### src/rtl/data_mem_pkg.sv
// Shared types and helpers for the data-memory access stage.
package data_mem_pkg;

  typedef enum logic [1:0] {SZ_B = 2'b00, SZ_H = 2'b01, SZ_W = 2'b10, SZ_D = 2'b11} mem_size_t;
  typedef enum logic [1:0] {IDLE = 2'b00, BUSY = 2'b01, DONE = 2'b10, FAULT = 2'b11} dms_state_t;

  // Byte-enable mask for a size, before shifting to its lane.
  function automatic logic [7:0] size_mask(input mem_size_t size);
    case (size)
      SZ_B:    size_mask = 8'h01;
      SZ_H:    size_mask = 8'h03;
      SZ_W:    size_mask = 8'h0F;
      default: size_mask = 8'hFF;
    endcase
  endfunction

endpackage

### src/rtl/data_mem_stage_lane_align.sv
// Byte-lane steering: enables, store-data shift, load extraction and alignment check.
module lane_align
  import data_mem_pkg::*;
(
  input  logic [2:0]  addr,
  input  mem_size_t   size,
  input  logic [63:0] wdata,
  input  logic [63:0] rdata,
  output logic [7:0]  be,
  output logic [63:0] wdata_sh,
  output logic [63:0] rdata_ex,
  output logic        misaligned
);

  logic [7:0]  bmask;
  logic [63:0] dmask;
  logic [63:0] rdata_sh;

  assign bmask    = size_mask(size);
  assign be       = bmask << addr;
  assign wdata_sh = wdata << {addr, 3'b000};
  assign rdata_sh = rdata >> {addr, 3'b000};
  assign rdata_ex = rdata_sh & dmask;

  for (genvar i = 0; i < 8; i++) begin : g_dmask
    assign dmask[8*i +: 8] = {8{bmask[i]}};
  end

  always_comb begin
    misaligned = 1'b0;
    case (size)
      SZ_B:    misaligned = 1'b0;
      SZ_H:    misaligned = addr[0];
      SZ_W:    misaligned = |addr[1:0];
      SZ_D:    misaligned = |addr;
      default: misaligned = 1'b0;
    endcase
  end

endmodule

### src/rtl/data_mem_stage.sv
// Memory-access stage: issues loads/stores over a ready handshake with timeout, stalls the CPU meanwhile.
module data_mem_stage
  import data_mem_pkg::*;
#(
  parameter  int TIMEOUT = 16,
  localparam int CNT_W   = $clog2(TIMEOUT + 1)
) (
  input  logic        clk,
  input  logic        reset,
  input  logic [63:0] ALU_result,
  input  logic [63:0] ReadData2_out,
  input  logic        MemRead,
  input  logic        MemWrite,
  input  logic [1:0]  mem_size,
  output logic        stall,
  output logic [63:0] load_data,
  output logic        done,
  output logic        fault,
  output logic        mem_req,
  output logic        mem_we,
  output logic [63:0] mem_addr,
  output logic [63:0] mem_wdata,
  output logic [7:0]  mem_be,
  input  logic        mem_ready,
  input  logic [63:0] mem_rdata
);

  dms_state_t       state, nxt;
  logic [CNT_W-1:0] cnt;
  mem_size_t        size_q;

  logic        access, illegal, misal;
  logic [2:0]  la_addr;
  mem_size_t   la_size;
  logic [7:0]  be_c;
  logic [63:0] wdata_c, rdata_c;

  assign access  = MemRead | MemWrite;
  assign illegal = MemRead & MemWrite;

  // Live inputs steer the lanes in IDLE; afterwards the captured request does.
  assign la_addr = (state == IDLE) ? ALU_result[2:0] : mem_addr[2:0];
  assign la_size = (state == IDLE) ? mem_size_t'(mem_size) : size_q;

  lane_align u_lane (
    .addr       (la_addr),
    .size       (la_size),
    .wdata      (ReadData2_out),
    .rdata      (mem_rdata),
    .be         (be_c),
    .wdata_sh   (wdata_c),
    .rdata_ex   (rdata_c),
    .misaligned (misal)
  );

  always_comb begin
    nxt   = state;
    stall = 1'b0;
    done  = 1'b0;
    fault = 1'b0;
    case (state)
      IDLE: if (access) begin
        stall = 1'b1;
        nxt   = (illegal || misal) ? FAULT : BUSY;
      end
      BUSY: begin
        stall = 1'b1;
        if (mem_ready)                          nxt = DONE;
        else if (cnt == CNT_W'(TIMEOUT - 1))    nxt = FAULT;
      end
      DONE: begin
        done = 1'b1;
        nxt  = IDLE;
      end
      FAULT: begin
        fault = 1'b1;
        nxt   = IDLE;
      end
      default: nxt = IDLE;
    endcase
    if (!reset) stall = 1'b0;
  end

  always_ff @(posedge clk or negedge reset) begin
    if (!reset) begin
      state     <= IDLE;
      cnt       <= '0;
      size_q    <= SZ_B;
      mem_req   <= 1'b0;
      mem_we    <= 1'b0;
      mem_addr  <= '0;
      mem_wdata <= '0;
      mem_be    <= '0;
      load_data <= '0;
    end else begin
      state <= nxt;
      case (state)
        IDLE: if (nxt == BUSY) begin
          mem_req   <= 1'b1;
          mem_we    <= MemWrite;
          mem_addr  <= ALU_result;
          mem_wdata <= wdata_c;
          mem_be    <= be_c;
          size_q    <= mem_size_t'(mem_size);
          cnt       <= '0;
        end
        BUSY: begin
          if (mem_ready) begin
            mem_req <= 1'b0;
            if (!mem_we) load_data <= rdata_c;
          end else if (nxt == FAULT) begin
            mem_req <= 1'b0;
          end else begin
            cnt <= cnt + CNT_W'(1);
          end
        end
        default: ;
      endcase
    end
  end

endmodule

### config.mk
export PLATFORM = asap7
export DESIGN_NAME = data_mem_stage
export DESIGN_NICKNAME = d
export VERILOG_FILES = /design/src/rtl/data_mem_pkg.sv /design/src/rtl/data_mem_stage_lane_align.sv /design/src/rtl/data_mem_stage.sv
export SDC_FILE = /design/constraint.sdc
export NUM_CORES = 1
export LEC_CHECK = 0
export BUFFER_PORTS_ARGS = -buffer_cell BUFx3_ASAP7_75t_R
export CORE_AREA = 2 2 20.8 21
export CORNER = WC
export CTS_BUF_LIST = BUFx4_ASAP7_75t_R BUFx8_ASAP7_75t_R BUFx16f_ASAP7_75t_R
export DETAILED_ROUTE_END_ITERATION = 7
export DIE_AREA = 0 0 22.8 23
export PLACE_DENSITY = 0.91
export SKIP_LAST_GASP = 1
export SLEW_MARGIN = 5
export SYNTH_ARGS = -nofsm -noshare
export SYNTH_HDL_FRONTEND = slang
export SYNTH_SLANG_ARGS = --single-unit
export TNS_END_PERCENT = 5
### constraint.sdc
# times in ps, capacitances in fF
create_clock -name clk -period 680 [get_ports clk]
set_input_delay 170 -clock clk [delete_from_list [all_inputs] [get_ports clk]]
set_output_delay 170 -clock clk [all_outputs]
set_load 2 [all_outputs]
# Yosys cells after proc, flatten, opt, wreduce, memory -nomap -nowiden
# Cells that the tools add are included.
[totals] reg_bits=211 output_inout_bits=205 word_cells=63
[classes] addsub=1 n_eq_ne=13 shifts=3 mux=22 n_bitwise=4 reduce_logical=11
[op_table] cell="$and 64x64->64" count=1
[op_table] cell="$shl 64x6->64" count=1
[op_table] cell="$shr 64x6->64" count=1
[op_table] cell="$pmux 8 s3" count=1
[op_table] cell="$mux 5" count=3
[op_table] cell="$eq 2x2->1 const B" count=5
[op_table] cell="$mux 2" count=5
[op_table] cell="$pmux 5 s2" count=1
[op_table] cell="$shl 8x3->8" count=1
[op_table] cell="$mux 1" count=7
[op_table] cell="$eq 2x1->1 const B" count=3
[op_table] cell="$pmux 2 s3" count=1
[op_table] cell="$reduce_and 3->1" count=2
[op_table] cell="$add 5x1->5 const B" count=1
[op_table] cell="$eq 5x4->1 const B" count=1
[op_table] cell="$logic_not 2->1" count=2
[op_table] cell="$ne 2x2->1 const B" count=2
[op_table] cell="$pmux 1 s2" count=2
[op_table] cell="$pmux 1 s4" count=1
[op_table] cell="$reduce_and 4->1" count=1
[op_table] cell="$reduce_or 2->1" count=2
[op_table] cell="$mux 3" count=1
[op_table] cell="$ne 3x3->1 const B" count=1
[op_table] cell="$reduce_or 3->1" count=1
[op_table] cell="other kinds (7)" count=7

# Logic depth before layout (Yosys ltp)
# Gate-level depths: netlist of run 1.
[logic_depth] depth_word=12 mapped_depth=11 ltp_nobuf=6

# Modules after synthesis
# From an unflattened synthesis of run 1, not the netlist that was laid out.
[hier_totals] hier_cells=1638 area_unflattened_um2=202.968
[by_module_without_submodules] mod="data_mem_stage" instances=1 cells_per_inst=922 area_per_inst_um2=134.923 seq_area_each_um2=79.986
[by_module_without_submodules] mod="lane_align" instances=1 cells_per_inst=716 area_per_inst_um2=68.045 seq_area_each_um2=0.000

# Worst setup path after synthesis of run 1
# No wires, ideal clock.
[synth_timing] kind="input -> register" start="input port ALU_result[0]" end="register mem_wdata[27]" t_arrival_ps=572.3 required_ps=641.5 setup_slack_ps=69.2 path_stages=9 n_path_buf=3 cell_sequence="AND3x1 -> BUFx2 -> OR4x1 -> OA211x2 -> OR5x1 -> BUFx3 -> BUFx6f -> OR3x1 -> OAI21x1"
[synth_via] elab_chain_len=9 elab_cells_between_ends=11 classes_between="eq/ne: 1; shift: 1; mux: 5; reduce/logical: 4"
[synth_rtl] element="start: declaration" line="data_mem_stage.sv:10" text="input logic [63:0] ALU_result,"
[synth_rtl] element="$mux 3 *" line="data_mem_stage.sv:42" text="assign la_addr = (state == IDLE) ? ALU_result[2:0] : mem_addr[2:0];"
[synth_rtl] element="$reduce_or 3->1 / $reduce_or 2->1 (equally long branches)" line="data_mem_stage_lane_align.sv:35, data_mem_stage_lane_align.sv:34"
[synth_rtl] element="$pmux 1 s4" line="data_mem_stage_lane_align.sv:31" text="case (size)"
[synth_rtl] element="$logic_or 1x1->1" line="data_mem_stage.sv:64" text="nxt = (illegal || misal) ? FAULT : BUSY;"
[synth_rtl] element="$mux 2" line="data_mem_stage.sv:64"
[synth_rtl] element="$mux 2" line="data_mem_stage.sv:62" text="IDLE: if (access) begin"
[synth_rtl] element="$pmux 2 s3" line="data_mem_stage.sv:61" text="case (state)"
[synth_rtl] element="$eq 2x1->1" line="data_mem_stage.sv:98" text="IDLE: if (nxt == BUSY) begin"
[synth_rtl] element="$reduce_and 2->1 (no source line)"
[synth_rtl] element="end signal: assignment" line="data_mem_stage.sv:102" text="mem_wdata <= wdata_c;"
[synth_rtl] element="end: declaration" line="data_mem_stage.sv:22" text="output logic [63:0] mem_wdata,"
# Every way passes the cells marked *; elsewhere a longest branch is shown, timed or not.
# A chain may end at the register's enable or synchronous reset.

# Worst setup path in the final report of run 1
[layout_timing] start="register state[1]" end="output port stall"
[layout_via] elab_chain_len=3 elab_cells_between_ends=4 classes_between="eq/ne: 1; mux: 2; reduce/logical: 1"
[layout_rtl] element="start: declaration" line="data_mem_stage.sv:28" text="dms_state_t state, nxt;"
[layout_rtl] element="start signal: assignment" line="data_mem_stage.sv:96" text="state <= nxt;"
[layout_rtl] element="$eq 2x1->1 / $logic_not 2->1 (equally long branches)" line="data_mem_stage.sv:61"
[layout_rtl] element="$pmux 1 s2 *" line="data_mem_stage.sv:61"
[layout_rtl] element="$mux 1 *" line="data_mem_stage.sv:81" text="if (!reset) stall = 1'b0;"
[layout_rtl] element="end: declaration" line="data_mem_stage.sv:15" text="output logic stall,"
# Marked as above.

==> reports/qor.json, run 1 <==
{
  "status": {"value": "finished clean"},
  "synth_sequential_area_ratio": {"value": 42.4, "unit": "%"},
  "power_leakage": {"value": 2530, "unit": "nW"},
  "netlist_instances": {"value": 1442},
  "cts_buffer_depth": {"value": 3},
  "synth_cell_types": {"value": 33},
  "postSynthRegisterBits": {"value": 211},
  "grt.total_usage": {"value": 13.7, "unit": "%"},
  "synth.area.top_cells": {"value": "DFFASRHQNx1_ASAP7_75t_R (42%), AO21x1_ASAP7_75t_R (9.2%), AND3x1_ASAP7_75t_R (6.0%)"},
  "first_global_vias": {"value": 15065},
  "post_route_cells_drive_above_1_share": {"value": 38.0, "unit": "%"},
  "timing.critical_path.cells": {"value": "BUFx3, AND2x2, OA21x2, OA21x2, BUFx3"},
  "maxCapViolCount": {"value": 0},
  "layoutNonFillerInstCount": {"value": 2119},
  "critPathLaunchType": {"value": "register"},
  "die-width": {"value": 22.8, "unit": "µm"},
  "post_cts_setup_buffer_count": {"value": 0},
  "htreeDepth": {"value": 1},
  "ys_warn_count": {"value": 1},
  "asyncSetResetFlopFracSynth": {"value": 100, "unit": "%"},
  "cts_inserted_buffers": {"value": 26},
  "design.die.area": {"value": 524, "unit": "µm²"},
  "worst-slew-pin-transition": {"value": 278, "unit": "ps"},
  "clk_root_buffer_cell": {"value": "BUFx4_ASAP7_75t_R"},
  "critPathSlowestCell": {"value": "DFFASRHQNx1_ASAP7_75t_R"},
  "area_growth_syn_to_layout": {"value": 24.8, "unit": "%"},
  "io_pins": {"value": 404},
  "finalWorstPathRequiredPeriod": {"value": 653, "unit": "ps"},
  "detailedPlacementHpwl": {"value": 4710, "unit": "µm"},
  "critical_path.max_fanout": {"value": 21},
  "crit_path_max_incr_delay": {"value": 99, "unit": "ps"},
  "detail_route.iter0.violations": {"value": 624},
  "synth_area_leader_cell": {"value": "DFFASRHQNx1_ASAP7_75t_R"},
  "postRouteAntennaNets": {"value": 0},
  "die_height": {"value": 23, "unit": "µm"},
  "antennaDiodeCount": {"value": 0},
  "peakVddDrop": {"value": 0.00502, "unit": "V"},
  "cts.hold.buffers_added": {"value": 0},
  "postSynthAreaPerCell": {"value": 0.131, "unit": "µm²"},
  "totalNegativeSetupSlack": {"value": 0, "unit": "ps"},
  "start_util": {"value": 54.0, "unit": "%"},
  "clock_latency": {"value": 145, "unit": "ps"},
  "period_utilisation_layout": {"value": 96.1, "unit": "%"},
  "hold_path_class": {"value": "in -> async"},
  "number_of_vias_in_the_routed_layout": {"value": 17054},
  "core_area": {"value": 349, "unit": "µm²"},
  "timing_hold_violations_final": {"value": 0},
  "grt_first_pass_wirelength": {"value": 9090, "unit": "µm"},
  "floorplan.rows": {"value": 69},
  "unrepaired_setup_endpoints_after_global_routing": {"value": "false"},
  "cts.sinks": {"value": 211},
  "relative_slew_slack": {"value": 13.2, "unit": "%"},
  "num-nets-final": {"value": 2166},
  "cts_repair_resize_count": {"value": 0},
  "finalWeightedCongestion": {"value": 0.604},
  "ys_top_cells_by_count": {"value": "DFFASRHQNx1_ASAP7_75t_R (211), INVx1_ASAP7_75t_R (211), AO21x1_ASAP7_75t_R (198)"},
  "drv_slew": {"value": 0},
  "cp_data_required_time": {"value": 510, "unit": "ps"},
  "drt_pass1_iterations": {"value": 5},
  "viasPerCell": {"value": 8.05},
  "clkTransAtPathRegs": {"value": 23, "unit": "ps"},
  "achievable-frequency": {"value": 1.53, "unit": "GHz"},
  "skew": {"value": 8.43, "unit": "ps"},
  "largest_net_degree_at_the_start_of_global_routing": {"value": 73},
  "setup_viol_count_final": {"value": 0},
  "grt-ovfl-total": {"value": 0},
  "port_buffer_count": {"value": 403},
  "mappedNetlistArea": {"value": 189, "unit": "µm²"},
  "placed_cells_incl_taps": {"value": 2077},
  "pwr_density_cell": {"value": 9000, "unit": "nW/µm²"},
  "detail_route.wirelength": {"value": 6260, "unit": "µm"},
  "drc_viols": {"value": 0},
  "routed_wire_length_per_instance": {"value": 2.95, "unit": "µm"},
  "crit_arrival": {"value": 483, "unit": "ps"},
  "path_class": {"value": "reg -> out"},
  "timing.reg2reg.setup_slack": {"value": 41, "unit": "ps"},
  "cts_tree": {"value": "built"},
  "worst_setup_path_end_kind": {"value": "output pin"},
  "synth_top_flop_cell": {"value": "DFFASRHQNx1_ASAP7_75t_R"},
  "synth_top_area_share": {"value": 42.4, "unit": "%"}
}
## registers in the layout, indices dropped and copies added (netlist names)
signal	flops
state	2
mem_addr	64
load_data	64
size_q	2
mem_be	8
cnt	5
mem_req	1
mem_we	1
mem_wdata	64
## logic make-up (layout without fill, tap and decap cells)
logic type / Yosys count / in the layout / synth area share [%]
simple gates: 351 / 351 / 16.5
xor+xnor: 2 / 2 / 0.170
compound gates: 510 / 510 / 29.7
other cells: 1 / 211 / 0.0232
flops: 211 / 211 / 42.4
buf+inv: 367 / 696 / 11.2
## worst paths after layout
kind                                       to         from  cells after the start
worst max register to register  mem_wdata[12]     state[1]                      8
max in group asynchronous       load_data[11]        reset                      2
worst max-delay path                    stall     state[1]                      5
worst min-delay path             mem_addr[25]        reset                      1
min in group clk                    size_q[1]  mem_size[1]                      2
worst min register to register      mem_be[2]    mem_be[2]                      1
## layer usage
| metal | wire length [µm] | GRT usage, % | part of all wire, % |
|---|---|---|---|
| M7 | 0 | 0 | 0 |
| M6 | 4 | 0 | 0.064 |
| M5 | 438 | 5.27 | 7.0 |
| M4 | 1250 | 7.39 | 20 |
| M3 | 2930 | 27.5 | 47 |
| M2 | 1640 | 26.9 | 26 |
## per-stage QoR
step	hold slack [ps]	total power, mW	setup slack (ps)	instance area, µm²	utilization, %
floorplan	79.0	1.54	69.2	198	-
global placement	82.5	1.85	47.1	229	65.6
detailed placement	82.7	1.87	41.5	229	65.6
CTS	23.1	2.10	22.6	235	67.4
global route	10.5	2.18	7.28	235	67.4
finish	15.8	2.12	26.6	235	67.4
## cell type report
class                           count  area, µm²
Fill cell                        1739        114
Multi-Input combinational cell    863       87.4
Sequential cell                   211       80.0
Timing Repair Buffer              443       39.1
Inverter                          211       9.23
Tie cell                          211       9.23
Clock buffer                       42       6.33
Tap cell                          138       4.02
## placed cells by master, fill, tap and decap left out, drive strengths merged, types with 23 or more instances in the layout
cell type	synthesis	layout
AND2	97	97
AND3	130	130
AO21	198	198
AO221	56	56
AO32	49	49
AOI21	25	25
BUF	156	485
DFFASRHQN	211	211
INV	211	211
NAND2	43	43
OA21	90	90
OA211	28	28
OAI21	23	23
OR3	39	39
TIEHI	1	211
## worst max-delay path, delay by kind of cell, from the launching register on
| family | cells | cell delay [ps] |
|---|---|---|
| compound gates | 2 | 84 |
| simple gates | 1 | 56 |
| buf+inv | 2 | 97 |
| flops | 1 | 99 |
## report_power, final
| part | leakage (nW) | switching (mW) | internal [mW] |
|---|---|---|---|
| sequential | 470 | 0.0560 | 0.450 |
| combinational | 1940 | 0.721 | 0.650 |
| clock | 116 | 0.100 | 0.137 |
| total | 2530 | 0.877 | 1.24 |
No activity file was read; power rests on OpenSTA's default activity.
==> run 2, diff against run 1 <==
- PLACE_DENSITY: 0.91 -> 0.93
==> reports/qor.json, run 2 (synthesis gave the netlist of run 1 again) <==
{
  "status": {"value": "finished clean"},
  "utilization_after_layout": {"value": 67.7, "unit": "%"},
  "pwr_density_cell": {"value": 9000, "unit": "nW/µm²"},
  "power_leakage": {"value": 2540, "unit": "nW"},
  "sequentialPowerShare": {"value": 23.9, "unit": "%"},
  "cts_buffer_depth": {"value": 3},
  "finalWorstPathRequiredPeriod": {"value": 640, "unit": "ps"},
  "setup_viol_count_final": {"value": 0},
  "drv_slew": {"value": 0},
  "worst_reg2reg_path_length_in_cells": {"value": 9},
  "port_buffer_count": {"value": 403},
  "grt.total_usage": {"value": 13.8, "unit": "%"},
  "grt-ovfl-total": {"value": 0},
  "timing.reg2reg.setup_slack": {"value": 40, "unit": "ps"},
  "design.die.area": {"value": 524, "unit": "µm²"},
  "finalWeightedCongestion": {"value": 0.606},
  "number_of_vias_in_the_routed_layout": {"value": 17094},
  "antennaDiodeCount": {"value": 0},
  "power.share.switching": {"value": 41.4, "unit": "%"},
  "period_utilisation_layout": {"value": 94.1, "unit": "%"},
  "final_cell_mix": {"value": "BUFx3_ASAP7_75t_R (410), INVx1_ASAP7_75t_R (211), DFFASRHQNx1_ASAP7_75t_R (211), TIEHIx1_ASAP7_75t_R (211), AO21x1_ASAP7_75t_R (196)"},
  "postRouteAntennaNets": {"value": 0},
  "detail_route.iter0.violations": {"value": 780},
  "cp_data_required_time": {"value": 793, "unit": "ps"},
  "start_util": {"value": 54.0, "unit": "%"},
  "achievable-frequency": {"value": 1.56, "unit": "GHz"},
  "io_pins": {"value": 404},
  "peakVddDrop": {"value": 0.00407, "unit": "V"},
  "area_growth_syn_to_layout": {"value": 25.3, "unit": "%"},
  "maxCapViolCount": {"value": 0},
  "hold_path_class": {"value": "in -> async"},
  "detailroute.wirelength.m3": {"value": 2980, "unit": "µm"},
  "drt_pass1_iterations": {"value": 5},
  "dpl-instance-area": {"value": 229, "unit": "µm²"},
  "clk_root_buffer_cell": {"value": "BUFx4_ASAP7_75t_R"},
  "relative_slew_slack": {"value": 18.3, "unit": "%"},
  "critPathLaunchType": {"value": "register"},
  "clock_latency": {"value": 148, "unit": "ps"},
  "m4WireLength": {"value": 1200, "unit": "µm"},
  "cts.sinks": {"value": 211},
  "cts_tree": {"value": "built"},
  "critical_path.max_fanout": {"value": 32},
  "mostFrequentLayoutCell": {"value": "BUFx3_ASAP7_75t_R"},
  "path_class": {"value": "reg -> reg"},
  "unrepaired_setup_endpoints_after_global_routing": {"value": "false"},
  "core_area": {"value": 349, "unit": "µm²"},
  "worst_reg2reg_path_startpoint": {"value": "state[0]"},
  "post_route_cells_drive_above_1_share": {"value": 38.3, "unit": "%"},
  "cts_inserted_buffers": {"value": 27},
  "whs": {"value": 19.6, "unit": "ps"},
  "biggestRegsByFlops": {"value": "load_data x64, mem_addr x64, mem_wdata x64"},
  "floorplan.rows": {"value": 69},
  "skew": {"value": 9.34, "unit": "ps"},
  "layout_setup_ws": {"value": 40.3, "unit": "ps"},
  "worst_setup_path_end_kind": {"value": "register"},
  "timing_hold_violations_final": {"value": 0},
  "comb_power_share": {"value": 64.5, "unit": "%"},
  "largest_net_degree_at_the_start_of_global_routing": {"value": 77},
  "grt_first_pass_wirelength": {"value": 9170, "unit": "µm"},
  "crit_arrival": {"value": 753, "unit": "ps"},
  "m2Wirelength": {"value": 1690, "unit": "µm"},
  "routed_wire_length_per_instance": {"value": 2.97, "unit": "µm"},
  "pre_cts_ws": {"value": 17.6, "unit": "ps"},
  "power_frac_clock": {"value": 11.6, "unit": "%"},
  "total_switching_power": {"value": 880, "unit": "µW"},
  "p_int": {"value": 1.24, "unit": "mW"},
  "worst-slew-pin-transition": {"value": 262, "unit": "ps"},
  "drc_viols": {"value": 0},
  "first_global_vias": {"value": 15121},
  "viasPerCell": {"value": 8.02},
  "num-nets-final": {"value": 2174},
  "finish.instance_area": {"value": 236, "unit": "µm²"},
  "clkTransAtPathRegs": {"value": 25, "unit": "ps"},
  "htreeDepth": {"value": 1},
  "totalNegativeSetupSlack": {"value": 0, "unit": "ps"},
  "die-width": {"value": 22.8, "unit": "µm"},
  "die_height": {"value": 23, "unit": "µm"},
  "detailedPlacementHpwl": {"value": 4760, "unit": "µm"},
  "rr_endpoint": {"value": "mem_wdata[49]"},
  "detail_route.wirelength": {"value": 6330, "unit": "µm"}
}
## run 2: changes by cell type in the layout (fill, tap and decap cells not counted), moves of 3 or more
cell | previous run | this run
BUFx3_ASAP7_75t_R | 413 | 410
BUFx2_ASAP7_75t_R | 17 | 29
BUFx8_ASAP7_75t_R | 28 | 31
INVx3_ASAP7_75t_R | 0 | 5
BUFx4_ASAP7_75t_R | 14 | 9
## run 2: how the worst max path moves through the flow
stage	start	to	depth (start not counted)
after floorplan	ALU_result[0]	mem_wdata[27]	9
after detailed placement	ALU_result[1]	mem_wdata[53]	9
after global routing	state[1]	stall	5
final	state[0]	mem_wdata[49]	9
after CTS	state[0]	stall	5
after global placement	ALU_result[1]	mem_wdata[51]	9
## run 2: layout make-up
type | count | area [µm²]
Sequential cell | 211 | 80.0
Timing Repair Buffer | 450 | 39.5
Clock buffer | 40 | 6.34
Multi-Input combinational cell | 863 | 87.4
Fill cell | 1687 | 113
Tie cell | 211 | 9.23
Clock inverter | 7 | 0.481
Inverter | 211 | 9.23
Tap cell | 138 | 4.02
## run 2: power by group through the flow
stage | sequential [mW] | clock [mW] | combinational (mW)
2_1_floorplan | 0.502 | 0 | 1.04
4_1_cts | 0.507 | 0.247 | 1.36
3_3_place_gp | 0.510 | 0 | 1.34
3_5_place_dp | 0.513 | 0 | 1.35
6_report | 0.507 | 0.247 | 1.37
5_1_grt | 0.513 | 0.259 | 1.42
## run 2: worst max-delay path: stages (launching register included)
cell	delay, ps
DFFASRHQNx1_ASAP7_75t_R	94
BUFx3_ASAP7_75t_R	57
NAND3x1_ASAP7_75t_R	49
BUFx2_ASAP7_75t_R	73
NAND2x1_ASAP7_75t_R	33
BUFx3_ASAP7_75t_R	73
NAND2x1_ASAP7_75t_R	87
OA22x2_ASAP7_75t_R	57
OA21x2_ASAP7_75t_R	32
OA21x2_ASAP7_75t_R	30
## run 2: stage by stage
stage	instances	total power, mW
finish	2131	2.13
global route	2131	2.19
CTS	2131	2.11
detailed placement	2082	1.87
global placement	2082	1.85
floorplan	1652	1.54
## run 2: what timing repair did
item                                    in CTS  in global routing
resized for setup                            0                  0
setup buffers                                2                  0
hold buffers                                 0                  0
endpoints found under the setup margin       1                  0
## run 2: layer usage
metal | vias up | track usage, % | part of all wire, %
M2 | 8797 | 27.4 | 27
M1 | 5845 | - | -
M7 | - | 0 | 0
M3 | 2062 | 27.7 | 47
M5 | 0 | 5.65 | 7.3
M6 | 0 | 0 | 0
M4 | 390 | 6.99 | 19
